This run uses the ASAP7 PDK with modified .lib files. The gates' delay, capacitance and power values were changed, so the results differ from those of the original ASAP7. The other PDK files (.lef, .gds, wire RC) are unchanged.

### config.mk
export PLATFORM = asap7
export DESIGN_NAME = alarm_siren_ctrl_flat
export DESIGN_NICKNAME = d
export VERILOG_FILES = /design/src/rtl/alarm_siren_ctrl_if.sv /design/src/rtl/alarm_siren_ctrl.sv /design/src/flat_wrapper.sv
export SDC_FILE = /design/constraint.sdc
export NUM_CORES = 1
export LEC_CHECK = 0
export ABC_CLOCK_PERIOD_IN_PS = 315
export CAP_MARGIN = 20
export CORE_MARGIN = 2
export CORE_UTILIZATION = 45
export CORNER = TC
export DETAILED_ROUTE_END_ITERATION = 10
export DONT_BUFFER_PORTS = 1
export GPL_TIMING_DRIVEN = 0
export PLACE_DENSITY_LB_ADDON = 0.1
export SYNTH_ARGS = -nofsm -noshare
export SYNTH_HDL_FRONTEND = slang
export SYNTH_SLANG_ARGS = --single-unit
export TC_NLDM_LIB_FILES = /design/modified/asap7sc7p5t_AO_RVT_TT_nldm_211120.lib /design/modified/asap7sc7p5t_INVBUF_RVT_TT_nldm_220122.lib /design/modified/asap7sc7p5t_OA_RVT_TT_nldm_211120.lib /design/modified/asap7sc7p5t_SIMPLE_RVT_TT_nldm_211120.lib /design/modified/asap7sc7p5t_SEQ_RVT_TT_nldm_220123.lib
### constraint.sdc
# times in ps, capacitances in fF
create_clock -name clk -period 315 [get_ports clk]
set_input_delay 47.25 -clock clk [delete_from_list [all_inputs] [get_ports clk]]
set_output_delay 47.25 -clock clk [all_outputs]
set_load 1 [all_outputs]
### src/rtl/alarm_siren_ctrl_if.sv
// Bundle of the alarm-level input, the operator acknowledge and the siren/lamp outputs of alarm_siren_ctrl.
// The master drives alarm_in/ack; the slave (the controller) drives the rest and exposes its FSM state.
interface alarm_siren_ctrl_if;
  logic       alarm_in;
  logic       ack;
  logic       siren;
  logic       active;
  logic       silenced;
  logic       strobe;
  logic [7:0] event_count;
  logic [1:0] state_dbg;

  modport master (
    output alarm_in, ack,
    input  siren, active, silenced, strobe, event_count, state_dbg
  );

  modport slave (
    input  alarm_in, ack,
    output siren, active, silenced, strobe, event_count, state_dbg
  );
endinterface

### src/rtl/alarm_siren_ctrl.sv
// Siren controller: gated square-wave tone with on/off cadence, acknowledge, auto-silence and episode counter.
// Optional warning lamp built only when the STROBE_EN macro is defined; otherwise strobe is tied low.
module alarm_siren_ctrl #(
  parameter int TONE_DIV    = 2,
  parameter int CADENCE_ON  = 8,
  parameter int CADENCE_OFF = 8,
  parameter int TIMEOUT_CYC = 64
) (
  input  logic              clk,
  input  logic              rst,
  alarm_siren_ctrl_if.slave bus
);

  // Interface semantics: there is no valid/ready pair. alarm_in and ack are levels
  // sampled on every rising clk edge; all outputs are registered and change only on
  // that edge, together with the state they describe.

  localparam int CAD_MAX = (CADENCE_ON > CADENCE_OFF) ? CADENCE_ON : CADENCE_OFF;
  localparam int CAD_W   = $clog2(CAD_MAX + 1);
  localparam int TONE_W  = $clog2(TONE_DIV + 1);
  localparam int TO_W    = $clog2(TIMEOUT_CYC + 1);

  localparam logic [CAD_W-1:0]  CAD_ON_LAST  = CAD_W'(CADENCE_ON - 1);
  localparam logic [CAD_W-1:0]  CAD_OFF_LAST = CAD_W'(CADENCE_OFF - 1);
  localparam logic [TONE_W-1:0] TONE_LAST    = TONE_W'(TONE_DIV - 1);
  localparam logic [TO_W-1:0]   TO_LIMIT     = TO_W'(TIMEOUT_CYC);

  typedef enum logic [1:0] {
    IDLE      = 2'd0,
    SOUND_ON  = 2'd1,
    SOUND_OFF = 2'd2,
    SILENCED  = 2'd3
  } state_t;

  state_t            state;
  logic              siren_q;
  logic              active_q;
  logic              silenced_q;
  logic [7:0]        event_count_q;
  logic [CAD_W-1:0]  cad_cnt;
  logic [TONE_W-1:0] tone_cnt;
  logic [TO_W-1:0]   to_cnt;
  logic [TO_W-1:0]   to_inc;

  // Count of clocks spent sounding, including the current one.
  assign to_inc = to_cnt + TO_W'(1);

  always_ff @(posedge clk) begin
    if (rst) begin
      state         <= IDLE;
      siren_q       <= 1'b0;
      active_q      <= 1'b0;
      silenced_q    <= 1'b0;
      event_count_q <= 8'd0;
      cad_cnt       <= '0;
      tone_cnt      <= '0;
      to_cnt        <= '0;
    end else begin
      case (state)
        IDLE: begin
          if (bus.alarm_in) begin
            state    <= SOUND_ON;
            siren_q  <= 1'b1;
            active_q <= 1'b1;
            cad_cnt  <= '0;
            tone_cnt <= '0;
            to_cnt   <= '0;
            if (event_count_q != 8'hFF) event_count_q <= event_count_q + 8'd1;
          end
        end

        SOUND_ON, SOUND_OFF: begin
          if (!bus.alarm_in) begin
            state    <= IDLE;
            siren_q  <= 1'b0;
            active_q <= 1'b0;
          end else if (bus.ack || (to_inc == TO_LIMIT)) begin
            state      <= SILENCED;
            siren_q    <= 1'b0;
            active_q   <= 1'b0;
            silenced_q <= 1'b1;
          end else begin
            to_cnt <= to_inc;
            if (state == SOUND_ON) begin
              if (cad_cnt == CAD_ON_LAST) begin
                state   <= SOUND_OFF;
                siren_q <= 1'b0;
                cad_cnt <= '0;
              end else begin
                cad_cnt <= cad_cnt + CAD_W'(1);
                if (tone_cnt == TONE_LAST) begin
                  tone_cnt <= '0;
                  siren_q  <= ~siren_q;
                end else begin
                  tone_cnt <= tone_cnt + TONE_W'(1);
                end
              end
            end else begin
              // Each burst restarts the tone in its high phase.
              if (cad_cnt == CAD_OFF_LAST) begin
                state    <= SOUND_ON;
                siren_q  <= 1'b1;
                cad_cnt  <= '0;
                tone_cnt <= '0;
              end else begin
                cad_cnt <= cad_cnt + CAD_W'(1);
              end
            end
          end
        end

        SILENCED: begin
          if (!bus.alarm_in) begin
            state      <= IDLE;
            silenced_q <= 1'b0;
          end
        end

        default: begin
          state      <= IDLE;
          siren_q    <= 1'b0;
          active_q   <= 1'b0;
          silenced_q <= 1'b0;
        end
      endcase
    end
  end

  assign bus.siren       = siren_q;
  assign bus.active      = active_q;
  assign bus.silenced    = silenced_q;
  assign bus.event_count = event_count_q;
  assign bus.state_dbg   = state;

`ifdef STROBE_EN
  // The lamp is lit in every non-IDLE state; the next state is non-IDLE exactly when alarm_in is high.
  logic strobe_q;

  always_ff @(posedge clk) begin
    if (rst) strobe_q <= 1'b0;
    else     strobe_q <= bus.alarm_in;
  end

  assign bus.strobe = strobe_q;
`else
  assign bus.strobe = 1'b0;
`endif

endmodule
### src/flat_wrapper.sv
// flat-port wrapper written by rule: the top's interface ports become plain ports
module alarm_siren_ctrl_flat 
#(
  parameter int TONE_DIV    = 2,
  parameter int CADENCE_ON  = 8,
  parameter int CADENCE_OFF = 8,
  parameter int TIMEOUT_CYC = 64
)
  (clk, rst, bus_alarm_in, bus_ack, bus_siren, bus_active, bus_silenced, bus_strobe, bus_event_count, bus_state_dbg);
  alarm_siren_ctrl_if bus_i ();
  input  logic clk;
  input  logic rst;
  input wire logic [$bits(bus_i.alarm_in)-1:0] bus_alarm_in;
  input wire logic [$bits(bus_i.ack)-1:0] bus_ack;
  output wire logic [$bits(bus_i.siren)-1:0] bus_siren;
  output wire logic [$bits(bus_i.active)-1:0] bus_active;
  output wire logic [$bits(bus_i.silenced)-1:0] bus_silenced;
  output wire logic [$bits(bus_i.strobe)-1:0] bus_strobe;
  output wire logic [$bits(bus_i.event_count)-1:0] bus_event_count;
  output wire logic [$bits(bus_i.state_dbg)-1:0] bus_state_dbg;
  assign bus_i.alarm_in = bus_alarm_in;
  assign bus_i.ack = bus_ack;
  assign bus_siren = bus_i.siren;
  assign bus_active = bus_i.active;
  assign bus_silenced = bus_i.silenced;
  assign bus_strobe = bus_i.strobe;
  assign bus_event_count = bus_i.event_count;
  assign bus_state_dbg = bus_i.state_dbg;
  alarm_siren_ctrl #(.TONE_DIV(TONE_DIV), .CADENCE_ON(CADENCE_ON), .CADENCE_OFF(CADENCE_OFF), .TIMEOUT_CYC(TIMEOUT_CYC)) u_core (.clk(clk), .rst(rst), .bus(bus_i));
endmodule
### asap7_excerpts/config.mk
# Excerpt of asap7/config.mk
# A value set with ?= is a default, which the design's own settings replace.
export DONT_USE_CELLS          = *x1p*_ASAP7* *xp*_ASAP7*
export DONT_USE_CELLS          += SDF* ICG*
export IO_PLACER_H             ?= M4
export IO_PLACER_V             ?= M5
export PLACE_DENSITY ?= 0.60
export MIN_ROUTING_LAYER       ?= M2
export MIN_CLK_ROUTING_LAYER   ?= M4
export MAX_ROUTING_LAYER       ?= M7
### asap7_excerpts/tech.lef
# Excerpt of asap7/lef/asap7_tech_1x_201209.lef
LAYER M2
  TYPE ROUTING ;
  DIRECTION HORIZONTAL ;
  WIDTH 0.018 ;
  PITCH 0.045 0.036 ;
END M2
LAYER M3
  TYPE ROUTING ;
  DIRECTION VERTICAL ;
  PITCH 0.036 ;
  WIDTH 0.018 ;
END M3
LAYER M4
  TYPE ROUTING ;
  DIRECTION HORIZONTAL ;
  PITCH 0.048 ;
  WIDTH 0.024 ;
END M4
LAYER M5
  TYPE ROUTING ;
  DIRECTION VERTICAL ;
  PITCH 0.048 ;
  WIDTH 0.024 ;
END M5
LAYER M6
  TYPE ROUTING ;
  DIRECTION HORIZONTAL ;
  PITCH 0.064 ;
  WIDTH 0.032 ;
END M6
LAYER M7
  TYPE ROUTING ;
  DIRECTION VERTICAL ;
  PITCH 0.064 ;
  WIDTH 0.032 ;
  TYPE ROUTING ;
  DIRECTION VERTICAL ;
END M7
# Excerpt of asap7/lef/asap7sc7p5t_28_R_1x_220121a.lef
SITE asap7sc7p5t
  CLASS CORE ;
  SIZE 0.054 BY 0.270 ;
END asap7sc7p5t
### asap7_excerpts/setRC.tcl
# Excerpt of asap7/setRC.tcl
# kohm/um and fF/um, for estimates until the routed wires are extracted.
set_layer_rc -layer M2 -resistance 4.62311E-02 -capacitance 1.84542E-01
set_layer_rc -layer M3 -resistance 3.63251E-02 -capacitance 1.53955E-01
set_layer_rc -layer M4 -resistance 2.03083E-02 -capacitance 1.89434E-01
set_layer_rc -layer M5 -resistance 1.93005E-02 -capacitance 1.71593E-01
set_layer_rc -layer M6 -resistance 1.18619E-02 -capacitance 1.76146E-01
set_layer_rc -layer M7 -resistance 1.25311E-02 -capacitance 1.47030E-01
set_wire_rc -signal -resistance 3.23151E-02 -capacitance 1.73323E-01
set_wire_rc -clock -resistance 5.13971E-02 -capacitance 1.44549E-01
### asap7_excerpts/modified/cells.lib
/* modified .lib: these are not the original PDK's values */
/* Excerpt of the modified library that the flow read. It holds, for a selection of cell families,
   the type with the most total area after synthesis of the first run. Some cells of the worst setup
   path after synthesis of the first run are included. Delay tables are given for some arcs of that
   path, cut to the rows and columns near its slews and loads. Further tables are examples, with
   their first few index points only. All files have the units and conditions of the first. Other
   cells, attributes and tables are omitted. */
/* /design/modified/asap7sc7p5t_AO_RVT_TT_nldm_211120.lib (modified) */
library (asap7sc7p5t_AO_RVT_TT_nldm_211120) {
  delay_model : table_lookup;
  capacitive_load_unit (1,ff);
  leakage_power_unit : "1pW";
  time_unit : "1ps";
  voltage_unit : "1V";
  nom_voltage : 0.7;
  lu_table_template (delay_template_7x7_x1) {
    variable_1 : input_net_transition;
    variable_2 : total_output_net_capacitance;
  }
  power_lut_template (power_template_7x7_x1) {
    variable_1 : input_transition_time;
    variable_2 : total_output_net_capacitance;
  }
  cell (AO21x1_ASAP7_75t_R) {
    area : 0.08748;
    leakage_power () {
      value : 57.0265;
    }
    pin (Y) {
      direction : output;
      function : "(A1 * A2) + (B)";
      internal_power () {
        related_pin : "B";
        when : "(!A1 * !A2)";
        rise_power (power_template_7x7_x1) {
          index_1 ("5, 10");
          index_2 ("0.72, 1.44");
          values ( \
            "0.147565, 0.153484", \
            "0.141492, 0.147076" \
          );
        }
      }
    }
    pin (A1) {
      direction : input;
      capacitance : 0.428139;
    }
    pin (A2) {
      direction : input;
      capacitance : 0.438915;
    }
    pin (B) {
      direction : input;
      capacitance : 0.439467;
    }
  }
  cell (AO21x2_ASAP7_75t_R) {
    area : 0.10206;
    pin (Y) {
      direction : output;
      function : "(A1 * A2) + (B)";
      timing () {
        related_pin : "A1";
        timing_sense : positive_unate;
        timing_type : combinational;
        cell_fall (delay_template_7x7_x1) {
          index_1 ("5, 10");
          index_2 ("2.88, 5.76");
          values ( \
            "24.4475, 29.4965", \
            "25.6679, 30.7284" \
          );
        }
      }
    }
    pin (A1) {
      direction : input;
      capacitance : 0.428381;
    }
    pin (A2) {
      direction : input;
      capacitance : 0.440286;
    }
    pin (B) {
      direction : input;
      capacitance : 0.440783;
    }
  }
}
/* /design/modified/asap7sc7p5t_INVBUF_RVT_TT_nldm_220122.lib (modified) */
library (asap7sc7p5t_INVBUF_RVT_TT_nldm_211120) {
  lu_table_template (delay_template_7x7_x1) {
    variable_1 : input_net_transition;
    variable_2 : total_output_net_capacitance;
  }
  cell (BUFx2_ASAP7_75t_R) {
    area : 0.0729;
    leakage_power () {
      value : 98.2267;
    }
    pin (Y) {
      direction : output;
      function : "A";
    }
    pin (A) {
      direction : input;
      capacitance : 0.566336;
    }
  }
  cell (BUFx6f_ASAP7_75t_R) {
    area : 0.1458;
    pin (Y) {
      direction : output;
      function : "A";
      timing () {
        related_pin : "A";
        timing_sense : positive_unate;
        timing_type : combinational;
        cell_fall (delay_template_7x7_x1) {
          index_1 ("10, 20");
          index_2 ("2.88, 5.76");
          values ( \
            "12.9106, 14.5534", \
            "15.5201, 17.1396" \
          );
        }
      }
    }
    pin (A) {
      direction : input;
      capacitance : 1.27504;
    }
  }
  cell (INVx1_ASAP7_75t_R) {
    area : 0.04374;
    leakage_power () {
      value : 34.788;
    }
    pin (Y) {
      direction : output;
      function : "!A";
      timing () {
        related_pin : "A";
        timing_sense : negative_unate;
        timing_type : combinational;
        cell_rise (delay_template_7x7_x1) {
          index_1 ("5, 10");
          index_2 ("0.72, 1.44, 2.88");
          values ( \
            "4.48965, 6.39681, 10.1241", \
            "5.65458, 7.55034, 11.2534" \
          );
        }
      }
    }
    pin (A) {
      direction : input;
      capacitance : 0.508341;
    }
  }
}
/* /design/modified/asap7sc7p5t_OA_RVT_TT_nldm_211120.lib (modified) */
library (asap7sc7p5t_OA_RVT_TT_nldm_211120) {
  lu_table_template (delay_template_7x7_x1) {
    variable_1 : input_net_transition;
    variable_2 : total_output_net_capacitance;
  }
  cell (OA211x2_ASAP7_75t_R) {
    area : 0.11664;
    leakage_power () {
      value : 134.679;
    }
    pin (Y) {
      direction : output;
      function : "(A1 * B * C) + (A2 * B * C)";
      timing () {
        related_pin : "A1";
        timing_sense : positive_unate;
        timing_type : combinational;
        cell_rise (delay_template_7x7_x1) {
          index_1 ("5, 10, 20");
          index_2 ("1.44, 2.88");
          values ( \
            "20.5789, 23.8539", \
            "21.6811, 24.9602", \
            "24.1022, 27.3695" \
          );
        }
      }
    }
    pin (A1) {
      direction : input;
      capacitance : 0.463687;
    }
    pin (A2) {
      direction : input;
      capacitance : 0.491063;
    }
    pin (B) {
      direction : input;
      capacitance : 0.374121;
    }
    pin (C) {
      direction : input;
      capacitance : 0.384231;
    }
  }
}
/* /design/modified/asap7sc7p5t_SIMPLE_RVT_TT_nldm_211120.lib (modified) */
library (asap7sc7p5t_SIMPLE_RVT_TT_nldm_211120) {
  lu_table_template (delay_template_7x7_x1) {
    variable_1 : input_net_transition;
    variable_2 : total_output_net_capacitance;
  }
  power_lut_template (power_template_7x7_x1) {
    variable_1 : input_transition_time;
    variable_2 : total_output_net_capacitance;
  }
  cell (AND3x1_ASAP7_75t_R) {
    area : 0.08748;
    leakage_power () {
      value : 51.3876;
    }
    pin (Y) {
      direction : output;
      function : "(A * B * C)";
      internal_power () {
        related_pin : "C";
        rise_power (power_template_7x7_x1) {
          index_1 ("5, 10, 20");
          index_2 ("0.72, 1.44, 2.88");
          values ( \
            "0.110572, 0.115396, 0.12058", \
            "0.106936, 0.111538, 0.116754", \
            "0.101576, 0.105751, 0.108342" \
          );
        }
      }
    }
    pin (A) {
      direction : input;
      capacitance : 0.583857;
    }
    pin (B) {
      direction : input;
      capacitance : 0.547485;
    }
    pin (C) {
      direction : input;
      capacitance : 0.546767;
    }
  }
  cell (AND4x2_ASAP7_75t_R) {
    area : 0.11664;
    pin (Y) {
      direction : output;
      function : "(A * B * C * D)";
      timing () {
        related_pin : "C";
        timing_sense : positive_unate;
        timing_type : combinational;
        cell_rise (delay_template_7x7_x1) {
          index_1 ("5, 10, 20, 40");
          index_2 ("1.44, 2.88, 5.76");
          values ( \
            "37.497, 42.5251, 50.6642", \
            "38.6458, 43.6573, 51.7949", \
            "40.5855, 45.6081, 53.7648", \
            "44.3143, 49.3271, 57.4188" \
          );
        }
      }
    }
    pin (A) {
      direction : input;
      capacitance : 0.588161;
    }
    pin (B) {
      direction : input;
      capacitance : 0.545643;
    }
    pin (C) {
      direction : input;
      capacitance : 0.543196;
    }
    pin (D) {
      direction : input;
      capacitance : 0.560158;
    }
  }
  cell (NAND2x1_ASAP7_75t_R) {
    area : 0.08748;
    leakage_power () {
      value : 53.8289;
    }
    pin (Y) {
      direction : output;
      function : "(!A) + (!B)";
    }
    pin (A) {
      direction : input;
      capacitance : 0.881263;
    }
    pin (B) {
      direction : input;
      capacitance : 0.881395;
    }
  }
  cell (NAND2x2_ASAP7_75t_R) {
    area : 0.1458;
    pin (Y) {
      direction : output;
      function : "(!A) + (!B)";
      timing () {
        related_pin : "A";
        timing_sense : negative_unate;
        timing_type : combinational;
        cell_rise (delay_template_7x7_x1) {
          index_1 ("10, 20");
          index_2 ("1.44, 2.88, 5.76");
          values ( \
            "13.8017, 17.2456, 24.0235", \
            "17.993, 21.4935, 28.2163" \
          );
        }
      }
    }
    pin (A) {
      direction : input;
      capacitance : 1.71062;
    }
    pin (B) {
      direction : input;
      capacitance : 1.81517;
    }
  }
  cell (NOR2x1_ASAP7_75t_R) {
    area : 0.08748;
    leakage_power () {
      value : 45.1345;
    }
    pin (Y) {
      direction : output;
      function : "(!A * !B)";
      timing () {
        related_pin : "A";
        timing_sense : negative_unate;
        timing_type : combinational;
        cell_rise (delay_template_7x7_x1) {
          index_1 ("5, 10");
          index_2 ("0.72, 1.44");
          values ( \
            "8.26157, 10.759", \
            "9.60001, 12.1172" \
          );
        }
      }
    }
    pin (A) {
      direction : input;
      capacitance : 0.761034;
    }
    pin (B) {
      direction : input;
      capacitance : 0.773057;
    }
  }
  cell (OR4x1_ASAP7_75t_R) {
    area : 0.10206;
    leakage_power () {
      value : 65.7319;
    }
    pin (Y) {
      direction : output;
      function : "(A) + (B) + (C) + (D)";
      timing () {
        related_pin : "D";
        timing_sense : positive_unate;
        timing_type : combinational;
        cell_fall (delay_template_7x7_x1) {
          index_1 ("10, 20, 40");
          index_2 ("0.72, 1.44, 2.88, 5.76");
          values ( \
            "32.0319, 35.4814, 41.0896, 50.484", \
            "33.6166, 37.0839, 42.6915, 52.08", \
            "36.517, 39.9741, 45.5534, 54.939" \
          );
        }
      }
    }
    pin (A) {
      direction : input;
      capacitance : 0.47694;
    }
    pin (B) {
      direction : input;
      capacitance : 0.441484;
    }
    pin (C) {
      direction : input;
      capacitance : 0.438222;
    }
    pin (D) {
      direction : input;
      capacitance : 0.453786;
    }
  }
  cell (TIELOx1_ASAP7_75t_R) {
    area : 0.04374;
    leakage_power () {
      value : 0.778127;
    }
    pin (L) {
      direction : output;
      function : "0";
    }
  }
  cell (XNOR2x2_ASAP7_75t_R) {
    area : 0.16038;
    leakage_power () {
      value : 158.48;
    }
    pin (Y) {
      direction : output;
      function : "(A * B) + (!A * !B)";
      timing () {
        related_pin : "A";
        timing_sense : positive_unate;
        timing_type : combinational;
        when : "B";
        cell_rise (delay_template_7x7_x1) {
          index_1 ("5, 10");
          index_2 ("1.44, 2.88, 5.76");
          values ( \
            "18.5456, 21.6754, 27.0504", \
            "19.5234, 22.6529, 28.0289" \
          );
        }
      }
    }
    pin (A) {
      direction : input;
      capacitance : 0.81703;
    }
    pin (B) {
      direction : input;
      capacitance : 0.789892;
    }
  }
}
/* /design/modified/asap7sc7p5t_SEQ_RVT_TT_nldm_220123.lib (modified) */
library (asap7sc7p5t_SEQ_RVT_TT_nldm_220123) {
  lu_table_template (delay_template_7x7) {
    variable_1 : input_net_transition;
    variable_2 : total_output_net_capacitance;
  }
  power_lut_template (passive_power_template_7x1) {
    variable_1 : input_transition_time;
  }
  cell (DFFHQNx1_ASAP7_75t_R) {
    area : 0.2916;
    leakage_power () {
      value : 91.8948;
    }
    pin (QN) {
      direction : output;
      function : "IQN";
      timing () {
        related_pin : "CLK";
        timing_sense : non_unate;
        timing_type : rising_edge;
        cell_fall (delay_template_7x7) {
          index_1 ("5, 10");
          index_2 ("2.88, 5.76");
          values ( \
            "43.0298, 52.101", \
            "44.2987, 53.3702" \
          );
        }
      }
    }
    pin (CLK) {
      direction : input;
      capacitance : 0.360799;
      internal_power () {
        when : "(!D * !QN)";
        fall_power (passive_power_template_7x1) {
          index_1 ("5, 10");
          values ( \
            "0.614006, 0.610333" \
          );
        }
      }
    }
    pin (D) {
      direction : input;
      capacitance : 0.424705;
    }
    ff (IQN,IQNN) {
      clocked_on : "CLK";
      next_state : "!D";
    }
  }
}
Results with the modified .lib:
The excerpt's cells in the synthesized netlist of the first run

Cells by type:

| cell                          | number | area of all instances (µm²) |
|---|---|---|
| DFFHQNx1                      | 26     | 7.582 |
| AO21x1                        | 13     | 1.137 |
| AND3x1                        | 12     | 1.050 |
| INVx1                         | 24     | 1.050 |
| OR4x1                         | 9      | 0.919 |
| NOR2x1                        | 10     | 0.875 |
| OA211x2                       | 7      | 0.816 |
| BUFx2                         | 11     | 0.802 |
| NAND2x1                       | 6      | 0.525 |
| XNOR2x2                       | 3      | 0.481 |
| BUFx6f                        | 1      | 0.146 |
| NAND2x2                       | 1      | 0.146 |
| AND4x2                        | 1      | 0.117 |
| AO21x2                        | 1      | 0.102 |
| TIELOx1                       | 1      | 0.044 |
| types not in the excerpt (13) | 47     | 4.943 |
| total                         | 173    | 20.733 |

Slew, load and delay along the worst setup path after synthesis of the first run

OpenSTA, ideal clock, no wires.

Kind: register -> register
Launch clock arrival: 0.0 ps

Arc by arc:

| cell     | arc       | transitions  | slew at the input (ps) | fanout | load (fF) | arc delay (ps) |
|---|---|---|---|---|---|---|
| DFFHQNx1 | CLK to QN | rise to fall | 0.0                    | 7      | 4.21      | 46.0 |
| OR4x1    | D to Y    | fall to fall | 31.7                   | 3      | 1.75      | 40.0 |
| OR4x1    | D to Y    | fall to fall | 18.1                   | 1      | 1.28      | 36.0 |
| BUFx6f   | A to Y    | fall to fall | 15.3                   | 10     | 5.71      | 15.9 |
| AO21x2   | A1 to Y   | fall to fall | 8.2                    | 5      | 3.71      | 26.7 |
| NAND2x2  | A to Y    | fall to rise | 16.6                   | 2      | 1.28      | 16.2 |
| AND4x2   | C to Y    | rise to rise | 16.4                   | 1      | 0.42      | 36.4 |

Arrival time: 217.1 ps
Required time: 300.0 ps
Setup slack: 83.0 ps

Results with the modified .lib:
==> impl_results.md, run 1 <==
- End of the worst hold path: u_core.bus.state_dbg[1]$_SDFFE_PP0P_
- Final min period: around 240 ps
- Core area: 43.4 um2
- HPWL after DPL: between 200 and 300 um
- Post-route total power: about 0.19 mW
- Pwr Density: just over 8000 nW/um2
- Initial DRC Count: 21
- Dpl cell area: roughly 22 um2
- Min-Delay Path Depth: 3
- Cell-internal power: approximately 0.15 mW
- Synthesis Warnings: 1
- H-Tree Depth: 1
- Synthesized net count: roughly 180
- Vias: around 1400
- CP Data Arrival Time: 270 ps
- Status: finished, final reports clean
- Yosys reg bits: 26
- DRT Wirelength: around 360 um
- GR Util M4: approximately 1.9%
- FF-to-FF End: u_core.cad_cnt[1]$_SDFFE_PP0P_
- Worst setup EP type: register
- Slew @ Worst Pin: ~56 ps
- R2R Setup Slk: 70 ps
- Sw Pwr: 0.0404 mW
- Seq pwr share: approximately 59%
- Layout area overhead: 8.37%
- Reg2reg start: u_core.to_cnt[0]$_SDFFE_PP0P_
- M3 GRT Util: 8.06%
- GPL Wtd Cong: between 0.5 and 0.6
- Post-route clock skew: 2.91 ps
- Class of the most critical setup path: reg2reg
- Largest net degree at the start of global routing: 15
- Mapped cell area: just over 20 um2
- Clock network power share: between 20% and 30%
- Reg2Reg Depth: 6
- Crit-path cells: OR4x1, OR4x1, BUFx6f, AO21x2, NAND2x2, AND4x2
- Most used cell along the critical path: OR4x1
- Post-synthesis cell type count: 28
- Number of global-route vias before repair: roughly 1400
- Diodes inserted: 0
- Post-Synthesis Cells: 173
- Fin. Hold Viols: 0
- CP peak stage delay: ~54 ps
- TritonRoute pass-1 iters: 2
- GR Util M2: slightly above 8%
- Worst Setup Start Kind: register
- Hold-fix buffers, CTS: 0
- GRT Overall Usage: 3.98%
- Vias/cell: between 6 and 7
- Pre-CTS WS: 71.2 ps
- Die X: between 10 and 15 um
- Max Slew Vio Count: 0
- Die area: 116 um2
- Setup TNS: 0 ps
- ANT nets after route: 0
- Syn Area/Cell: 0.120 um2
- Chip height: around 11 um
- Worst path bufs/invs: 1
- Switch share: ~22%
- Worst EP required: 340 ps
- Maximum operating frequency: between 4000 and 5000 MHz
- # IOs: 18
- Seq/Total Area, Yosys: between 30% and 40%
- Grt total ovfl: 0
- Initial Util: a little under half
- Logic pwr share: 15.2%
- Post-CTS sizing: 0
- Share of layout cells above drive strength 1: ~28%
- Top delay family on crit path: simple AND/OR/NAND/NOR gates
- Slew Limit Headroom: between 80% and 90%
- Fin nets: ~180
- Share of the synthesized area in the top cell type: 36.6%
- VDD IR max: approximately 2000 uV
- DRC violations left: 0
- Maxcap violations: 0
- Num CTS Buffers: 3
- Worst-path fanout max: 10
- # Post-CTS Setup Buffers: 0
- Root Buffer: BUFx2
- Final Util: roughly half
- Hold Path Class: in2reg
- Clock Path Buffers: 2
- CTS tree: done
- GR peak layer: M2
- Final setup fails: 0
- Final Instance Area: between 20 and 25 um2
- Hold path startpoint: bus_alarm_in
- Unrepaired setup endpoints after global routing: false
- Leading area contributor after synthesis: DFFHQNx1
- WL/cell: between 1.5 and 2 um
- Final critical-path share of the clock period: approximately 78%
- First-pass GRT wire length: about 600 um
- Clk sink count: 26
- Clock latency on the worst-skew pair: roughly 34 ps
- Rows: 24
- Critical-path top delay cell: DFFHQNx1
- Synth top area cells: DFFHQNx1 (37%), AO21x1 (5.5%), AND3x1 (5.1%), INVx1 (5.1%), OR4x1 (4.4%)
- Static Leak: roughly 11 nW
- CTS clk-pin slew, worst paths: about 28 ps
- Final worst slack: around 70 ps
- Input/output buffers: 0
[flip-flops by register name (all words and copies together), names as in the netlist]
name                    count
u_core.bus.silenced         1
u_core.bus.active           1
u_core.to_cnt               7
u_core.bus.state_dbg        2
u_core.tone_cnt             2
u_core.cad_cnt              4
u_core.bus.siren            1
u_core.bus.event_count      8
[synth_stat cells]
cell type / instances
DFFHQNx1: 26
INVx1: 24
AO21x1: 13
AND3x1: 12
BUFx2: 11
NOR2x1: 10
OR4x1: 9
OR2x2: 8
AOI21x1: 7
OA211x2: 7
OAI21x1: 7
NAND2x1: 6
OA21x2: 6
OR3x1: 6
AND2x2: 4
XNOR2x2: 3
AND4x1: 2
AND5x1: 2
AND3x2: 1
AND4x2: 1
AO21x2: 1
AO32x1: 1
BUFx3: 1
BUFx6f: 1
NAND2x2: 1
NOR3x1: 1
OA31x2: 1
TIELOx1: 1
[power by group through the flow]
stage	logic, mW	registers [mW]	clock network [mW]
after floorplan	0.0256	0.114	0
after global placement	0.0284	0.114	0
after detailed placement	0.0286	0.114	0
after CTS	0.0287	0.109	0.0497
after global routing	0.0300	0.109	0.0526
final	0.0284	0.109	0.0488
[worst register-to-register path, stage by stage, from the launching register on]
cell      delay [ps]
DFFHQNx1          54
OR4x1             42
OR4x1             37
BUFx6f            17
AO21x2            30
NAND2x2           19
AND4x2            37
[layer usage]
metal | wire, um | up-vias
M1 | - | 590
M3 | 173 | 61
M6 | 0 | 0
M7 | 0 | -
M4 | 34 | 13
M5 | 13 | 0
M2 | 139 | 735
[kinds of logic after synthesis]
| group | after synthesis | synth area share (%) |
|---|---|---|
| AOI/OAI and AO/OA | 43 | 22.4 |
| xor gates and xnor gates | 3 | 2.32 |
| buffers and inverters | 37 | 10.1 |
| DFF | 26 | 36.6 |
| other | 1 | 0.211 |
| and+or+nand+nor | 63 | 28.5 |
[cell usage in the layout, fill, tap and decap left out, types with 4 or more instances in the layout]
cell type,instances
OR3x1,6
OR2x2,8
INVx1,24
AO21x1,13
DFFHQNx1,26
BUFx2,14
NOR2x1,10
OA21x2,6
OA211x2,7
OR4x1,9
AND3x1,12
NAND2x1,6
AOI21x1,7
AND2x2,4
OAI21x1,7
[area by class of cell]
cell class	instances	area, um2
tie	1	0.0437
inverter	24	1.05
sequential	26	7.58
fill	249	20.9
buffer	13	1.04
tap	48	1.40
clock buffer	4	0.335
multi-input combinational	109	11.0
[how the worst max path moves through the flow]
stage,start,endpoint,slack [ps],cells after the start
6_report,u_core.to_cnt[0]$_SDFFE_PP0P_,u_core.cad_cnt[1]$_SDFFE_PP0P_,70,6
5_1_grt,u_core.to_cnt[0]$_SDFFE_PP0P_,u_core.tone_cnt[1]$_SDFFE_PP0P_,64,7
4_1_cts,u_core.to_cnt[0]$_SDFFE_PP0P_,u_core.cad_cnt[1]$_SDFFE_PP0P_,71,6
3_5_place_dp,u_core.to_cnt[0]$_SDFFE_PP0P_,u_core.cad_cnt[1]$_SDFFE_PP0P_,71,6
3_3_place_gp,u_core.to_cnt[0]$_SDFFE_PP0P_,u_core.cad_cnt[1]$_SDFFE_PP0P_,72,6
2_1_floorplan,u_core.to_cnt[0]$_SDFFE_PP0P_,u_core.cad_cnt[1]$_SDFFE_PP0P_,83,6
[per-stage QoR]
step / std cells / hold slack, ps
global placement: 221 / 39.8
floorplan: 173 / 38.0
detailed placement: 221 / 40.5
finish: 225 / 29.5
global route: 225 / 27.1
CTS: 225 / 29.1
No activity file was read; power rests on OpenSTA's default activity.
==> run 2: changes to the inputs <==
--- a/config.mk
+++ b/config.mk
@@ -5,7 +5,7 @@
 export SDC_FILE = /design/constraint.sdc
 export NUM_CORES = 1
 export LEC_CHECK = 0
-export ABC_CLOCK_PERIOD_IN_PS = 315
+export ABC_CLOCK_PERIOD_IN_PS = 214
 export CAP_MARGIN = 20
 export CORE_MARGIN = 2
 export CORE_UTILIZATION = 45
==> constraint.sdc (replaced) <==
# times in ps, capacitances in fF
create_clock -name clk -period 214 [get_ports clk]
set_input_delay 32.1 -clock clk [delete_from_list [all_inputs] [get_ports clk]]
set_output_delay 32.1 -clock clk [all_outputs]
set_load 1 [all_outputs]
Results with the modified .lib:
==> run 2 against run 1 <==
Against the previous run: the flow now finishes with violations (negative setup slack); design area increased by 8.6%; combinational power up 87%; sequential power rose by 48%; critical path depth did not move; worst setup slack lost 75 ps; via count is 6.5% higher; clock skew barely moved; worst hold slack got worse by 25 ps; final cell count increased by 6.2%; register-to-register slack got worse by 75 ps; non-clock buffer count is 14 higher; critical endpoint unchanged.
==> impl_results.md, run 2 (synthesis results as in run 1) <==
- Status: finished with violations
- Violated checks: negative setup slack
- Hold Path Class: in2reg
- CP Data Arrival Time: between 200 and 250 ps
- Diodes inserted: 0
- # IOs: 18
- Fillers: 234
- Clock latency on the worst-skew pair: between 30 and 40 ps
- Chip height: about 11 um
- DRC violations left: 0
- HPWL after DPL: 273 um
- Min-Delay Path Depth: 1
- Fin nets: between 150 and 200
- Worst EP required: 240 ps
- H-Tree Depth: 1
- Unrepaired setup endpoints after global routing: true
- Fin. Hold Viols: 0
- Clock Path Buffers: 2
- Worst Setup SP: u_core.to_cnt[2]$_SDFFE_PP0P_
- CTS clk-pin slew, worst paths: roughly 28 ps
- ANT nets after route: 0
- Maximum operating frequency: approximately 4600 MHz
- Die area: around 120 um2
- Most frequent cells in the layout: DFFHQNx1 (26), INVx1 (24), BUFx3 (22)
- Die X: about 11 um
- Final worst slack: -4.75 ps
- Maxcap violations: 0
- Number of global-route vias before repair: 1373
- Slew Limit Headroom: between 80% and 90%
- Clk sink count: 26
- First-pass GRT wire length: 615 um
- Reg2Reg Depth: 6
- Worst Setup Start Kind: register
- Reg2reg start: u_core.to_cnt[2]$_SDFFE_PP0P_
- Vias/cell: 6.23
- Share of layout cells above drive strength 1: 35.1%
- Initial Util: between 40 and 50%
- Dpl cell area: 22.2 um2
- WL/cell: roughly 1.6 um
- GRT Overall Usage: 4.13%
- Post-route clock skew: 2.92 ps
- Final critical-path share of the clock period: 102%
- Rows: 24
- Grt total ovfl: 0
- M4 WL: 33 um
- Slew @ Worst Pin: about 37 ps
- Pwr Density: 11700 nW/um2
- GPL Wtd Cong: about 0.50
- Largest net degree at the start of global routing: 15
- Final setup fails: 3
- Hold-fix buffers, CTS: 0
- Hold path startpoint: bus_alarm_in
- Max Slew Vio Count: 0
- Root Buffer: BUFx2
- Max FFs per register: 8
- Class of the most critical setup path: reg2reg
- Most common cell after layout, fill and taps aside: DFFHQNx1
- Worst-path fanout max: 8
- Num CTS Buffers: 3
- Final Instance Area: about 24 um2
- Worst setup EP type: register
- Initial DRC Count: 16
- Core area: about 43 um2
- Input/output buffers: 0
- Vias: ~1500
- VDD IR max: around 2400 uV
- Routed M2 length: about 150 um
- Static Leak: 13.7 nW
- Final min period: roughly 220 ps
- CTS tree: done
- DR WL M3: ~190 um
- Layout area overhead: 17.6%
- TritonRoute pass-1 iters: 3
- Post-route total power: between 0.2 and 0.3 mW
- DRT Wirelength: 382 um
==> run 2: changes by cell type in the layout (fill, tap and decap cells not counted) <==
cell	before	now
BUFx3	1	22
BUFx2	14	6
BUFx6f	1	2
AND3x1	12	11
AND5x1	2	1
AND5x2	0	1
AND3x4	0	2
NOR3x2	0	1
NOR3x1	1	0
AND3x2	1	0
==> run 2: final timing paths <==
path	to	slack, ps
worst max-delay path	u_core.cad_cnt[1]$_SDFFE_PP0P_	-5
worst min-delay path	u_core.bus.state_dbg[0]$_SDFFE_PP0P_	4
worst max register to register	u_core.cad_cnt[1]$_SDFFE_PP0P_	-5
worst min register to register	u_core.cad_cnt[2]$_SDFFE_PP0P_	40
==> run 2: per-layer routing <==
layer / track usage [%] / share of wire [%]
M5: 1.13 / 3.9
M6: 0 / 0
M4: 1.91 / 8.6
M7: 0 / 0
M3: 8.33 / 49
M2: 8.62 / 38
==> run 2: what timing repair did <==
item | 4_1_cts | 5_1_grt
setup endpoints to repair | 15 | 10
pin swaps | 11 | 15
cloned | 0 | 0
resized for setup | 5 | 3
setup buffers | 14 | 4
==> run 2: critical path, cell delays in order, from the launching register on <==
cell,delay (ps)
DFFHQNx1,43
OR4x1,37
OR4x1,36
BUFx6f,16
AO21x2,26
NAND2x2,14
AND4x2,37
==> run 2: stage by stage <==
stage,instances,hold WS (ps),setup WS [ps],utilization [%],TNS [ps]
6_report,239,4.38,-4.75,56.2,-8.07
3_3_place_gp,221,39.8,-24.2,51.1,-166
4_1_cts,238,13.0,-5.61,55.8,-5.98
3_5_place_dp,221,39.9,-24.6,51.1,-167
2_1_floorplan,173,38.0,-13.2,-,-29.5
5_1_grt,239,1.87,-10.3,56.2,-40.4
==> run 2: cell type report <==
type                            instances  area, um2  area share (%)
Sequential cell                        26       7.58            31.1
Inverter                               24       1.05            4.30
Buffer                                  9      0.802            3.29
Tie cell                                1     0.0437           0.179
Clock buffer                            4      0.335            1.37
Timing Repair Buffer                   18       1.63            6.69
Multi-Input combinational cell        109       11.5            47.3
Tap cell                               48       1.40            5.74
==> run 2: report_power, final <==
| group | leakage (nW) | internal [mW] | switching, mW | total [mW] |
|---|---|---|---|---|
| combinational | 11.1 | 0.0301 | 0.0230 | 0.0531 |
| clock | 0.258 | 0.0355 | 0.0368 | 0.0723 |
| sequential | 2.29 | 0.159 | 0.00219 | 0.161 |
==> run 3: changes to the inputs <==
--- a/config.mk
+++ b/config.mk
@@ -14,6 +14,7 @@
 export DONT_BUFFER_PORTS = 1
 export GPL_TIMING_DRIVEN = 0
 export PLACE_DENSITY_LB_ADDON = 0.1
+export REMOVE_ABC_BUFFERS = 1
 export SYNTH_ARGS = -nofsm -noshare
 export SYNTH_HDL_FRONTEND = slang
 export SYNTH_SLANG_ARGS = --single-unit
Results with the modified .lib:
==> run 3 against run 2 <==
Against the previous run: the flow still finishes with violations (negative setup slack); critical path depth did not move; non-clock buffer count down 10; final cell count down 4.2%; worst hold slack worse by 2.6 ps; sequential share of layout area up 1.6 points; clock power increased by 1%; largest cell class unchanged.
==> impl_results.md, run 3 (synthesis results as in run 1) <==
- Routed M2 length: ~150 um
- GRT Overall Usage: under 10%
- GPL Wtd Cong: about 0.50
- Final setup fails: 5
- DRC violations left: 0
- Root Buffer: BUFx2
- Grt total ovfl: 0
- Unrepaired setup endpoints after global routing: true
- Slew Limit Headroom: between 70 and 80%
- HPWL after DPL: approximately 260 um
- Post-route clock skew: 2.67 ps
- Static Leak: between 10 and 15 nW
- Worst-path fanout max: 4
- Vias: ~1500
- Final worst slack: -4.53 ps
- Max FFs per register: 8
- Slew @ Worst Pin: around 73 ps
- Input/output buffers: 0
- Maxcap violations: 0
- Fillers: approximately 240
- CTS clk-pin slew, worst paths: 28 ps
- Initial Util: ~48%
- Worst setup EP type: register
- Finished Layout Cells: 229
- Layout area overhead: 12.3%
- Vias/cell: around 6.6
- H-Tree Depth: 1
- Final Util: 53.7%
- DR WL M3: roughly 190 um
- Worst EP required: approximately 240 ps
- Worst Setup Start Kind: register
- Fin. Hold Viols: 0
- Initial DRC Count: 46
- Num CTS Buffers: 3
- First-pass GRT wire length: around 620 um
- Share of layout cells above drive strength 1: 32.0%
- Rows: 24
- Violated checks: negative setup slack
- Die X: around 11 um
- Die area: 116 um2
- WL/cell: about 1.7 um
- Class of the most critical setup path: reg2reg
- Max Slew Vio Count: 0
- Maximum operating frequency: ~4600 MHz
- Pwr Density: approximately 12000 nW/um2
- Pre-CTS WS: -44.1 ps
- Hold_ws: roughly 1.8 ps
- Final min period: 219 ps
- CTS tree: done
- Fin nets: 186
- CP Data Arrival Time: 245 ps
- Largest net degree at the start of global routing: 19
- Core area: ~43 um2
- Most frequent cells in the layout: INVx1 (24), DFFHQNx1 (24), BUFx3 (14)
- M4 WL: roughly 38 um
- Clk sink count: 26
- Clock Path Buffers: 2
- Placed cell count: 208
- Clock latency on the worst-skew pair: ~34 ps
- Chip height: between 10 and 15 um
- Hold Path Class: in2reg
- Final critical-path share of the clock period: 102%
- ANT nets after route: 0
- Number of global-route vias before repair: between 1000 and 1500
- TritonRoute pass-1 iters: 2
- DRT Wirelength: just under 400 um
- VDD IR max: between 2000 and 3000 uV
- Diodes inserted: 0
- # IOs: 18
- Status: finished with violations
## run 3: cell count changes in the layout (fill, tap and decap cells not counted), sizes merged
cell  before  now
BUF       31   21
## run 3: layer usage
layer	global-route usage [%]	up-vias	share of wire, %
M1	-	598	-
M2	8.79	819	38
M3	8.57	71	49
M4	2.09	14	9.7
M5	0.946	0	3.1
M6	0	0	0
M7	0	-	0
## run 3: path summary, 6_finish.rpt
path / start / endpoint / slack, ps / depth (start not counted)
setup / recovery: u_core.to_cnt[0]$_SDFFE_PP0P_ / u_core.bus.state_dbg[1]$_SDFFE_PP0P_ / -5 / 6
hold / removal: rst / u_core.bus.state_dbg[1]$_SDFFE_PP0P_ / 2 / 2
setup reg to reg: u_core.to_cnt[0]$_SDFFE_PP0P_ / u_core.bus.state_dbg[1]$_SDFFE_PP0P_ / -5 / 6
hold reg to reg: u_core.cad_cnt[2]$_SDFFE_PP0P_ / u_core.cad_cnt[2]$_SDFFE_PP0P_ / 40 / 1
## run 3: per-stage QoR
step / instance area, um2 / TNS (ps) / total power, mW
6_report: 23.3 / -13.2 / 0.280
2_1_floorplan: 19.7 / -97.8 / 0.200
5_1_grt: 23.3 / -39.1 / 0.287
3_3_place_gp: 21.1 / -353 / 0.204
4_1_cts: 22.9 / -4.92 / 0.279
3_5_place_dp: 21.1 / -388 / 0.205
## run 3: report_power, final
group          internal, mW  leakage (nW)  switching (mW)  total [mW]
Combinational        0.0247          10.1          0.0205      0.0452
Clock                0.0355         0.258          0.0375      0.0730
Sequential            0.159          2.34         0.00290       0.162
Total                 0.219          12.7          0.0609       0.280
## run 3: layout make-up
cell class                      count  area [um2]  area share [%]
Sequential cell                    26        7.61            32.7
Clock buffer                        4       0.335            1.44
Tap cell                           48        1.40            6.01
Tie cell                            1      0.0437           0.188
Timing Repair Buffer               17        1.59            6.83
Inverter                           24        1.05            4.51
Multi-Input combinational cell    109        11.3            48.3
## run 3: worst max-delay path, stage by stage, from the launching register on
cell and delay [ps]:
DFFHQNx1 42, OR4x1 37, OR4x2 44, BUFx6f 15, AND3x4 28, OR4x1 35, OAI21x1 7
## run 3: repair_timing
action / CTS / global route
pin swaps: 6 / 4
setup endpoints to repair: 19 / 6
gates resized for setup: 5 / 1
hold buffers: 1 / 0
setup buffers: 13 / 3
gates cloned: 0 / 0
hold endpoints to repair: 3 / 0
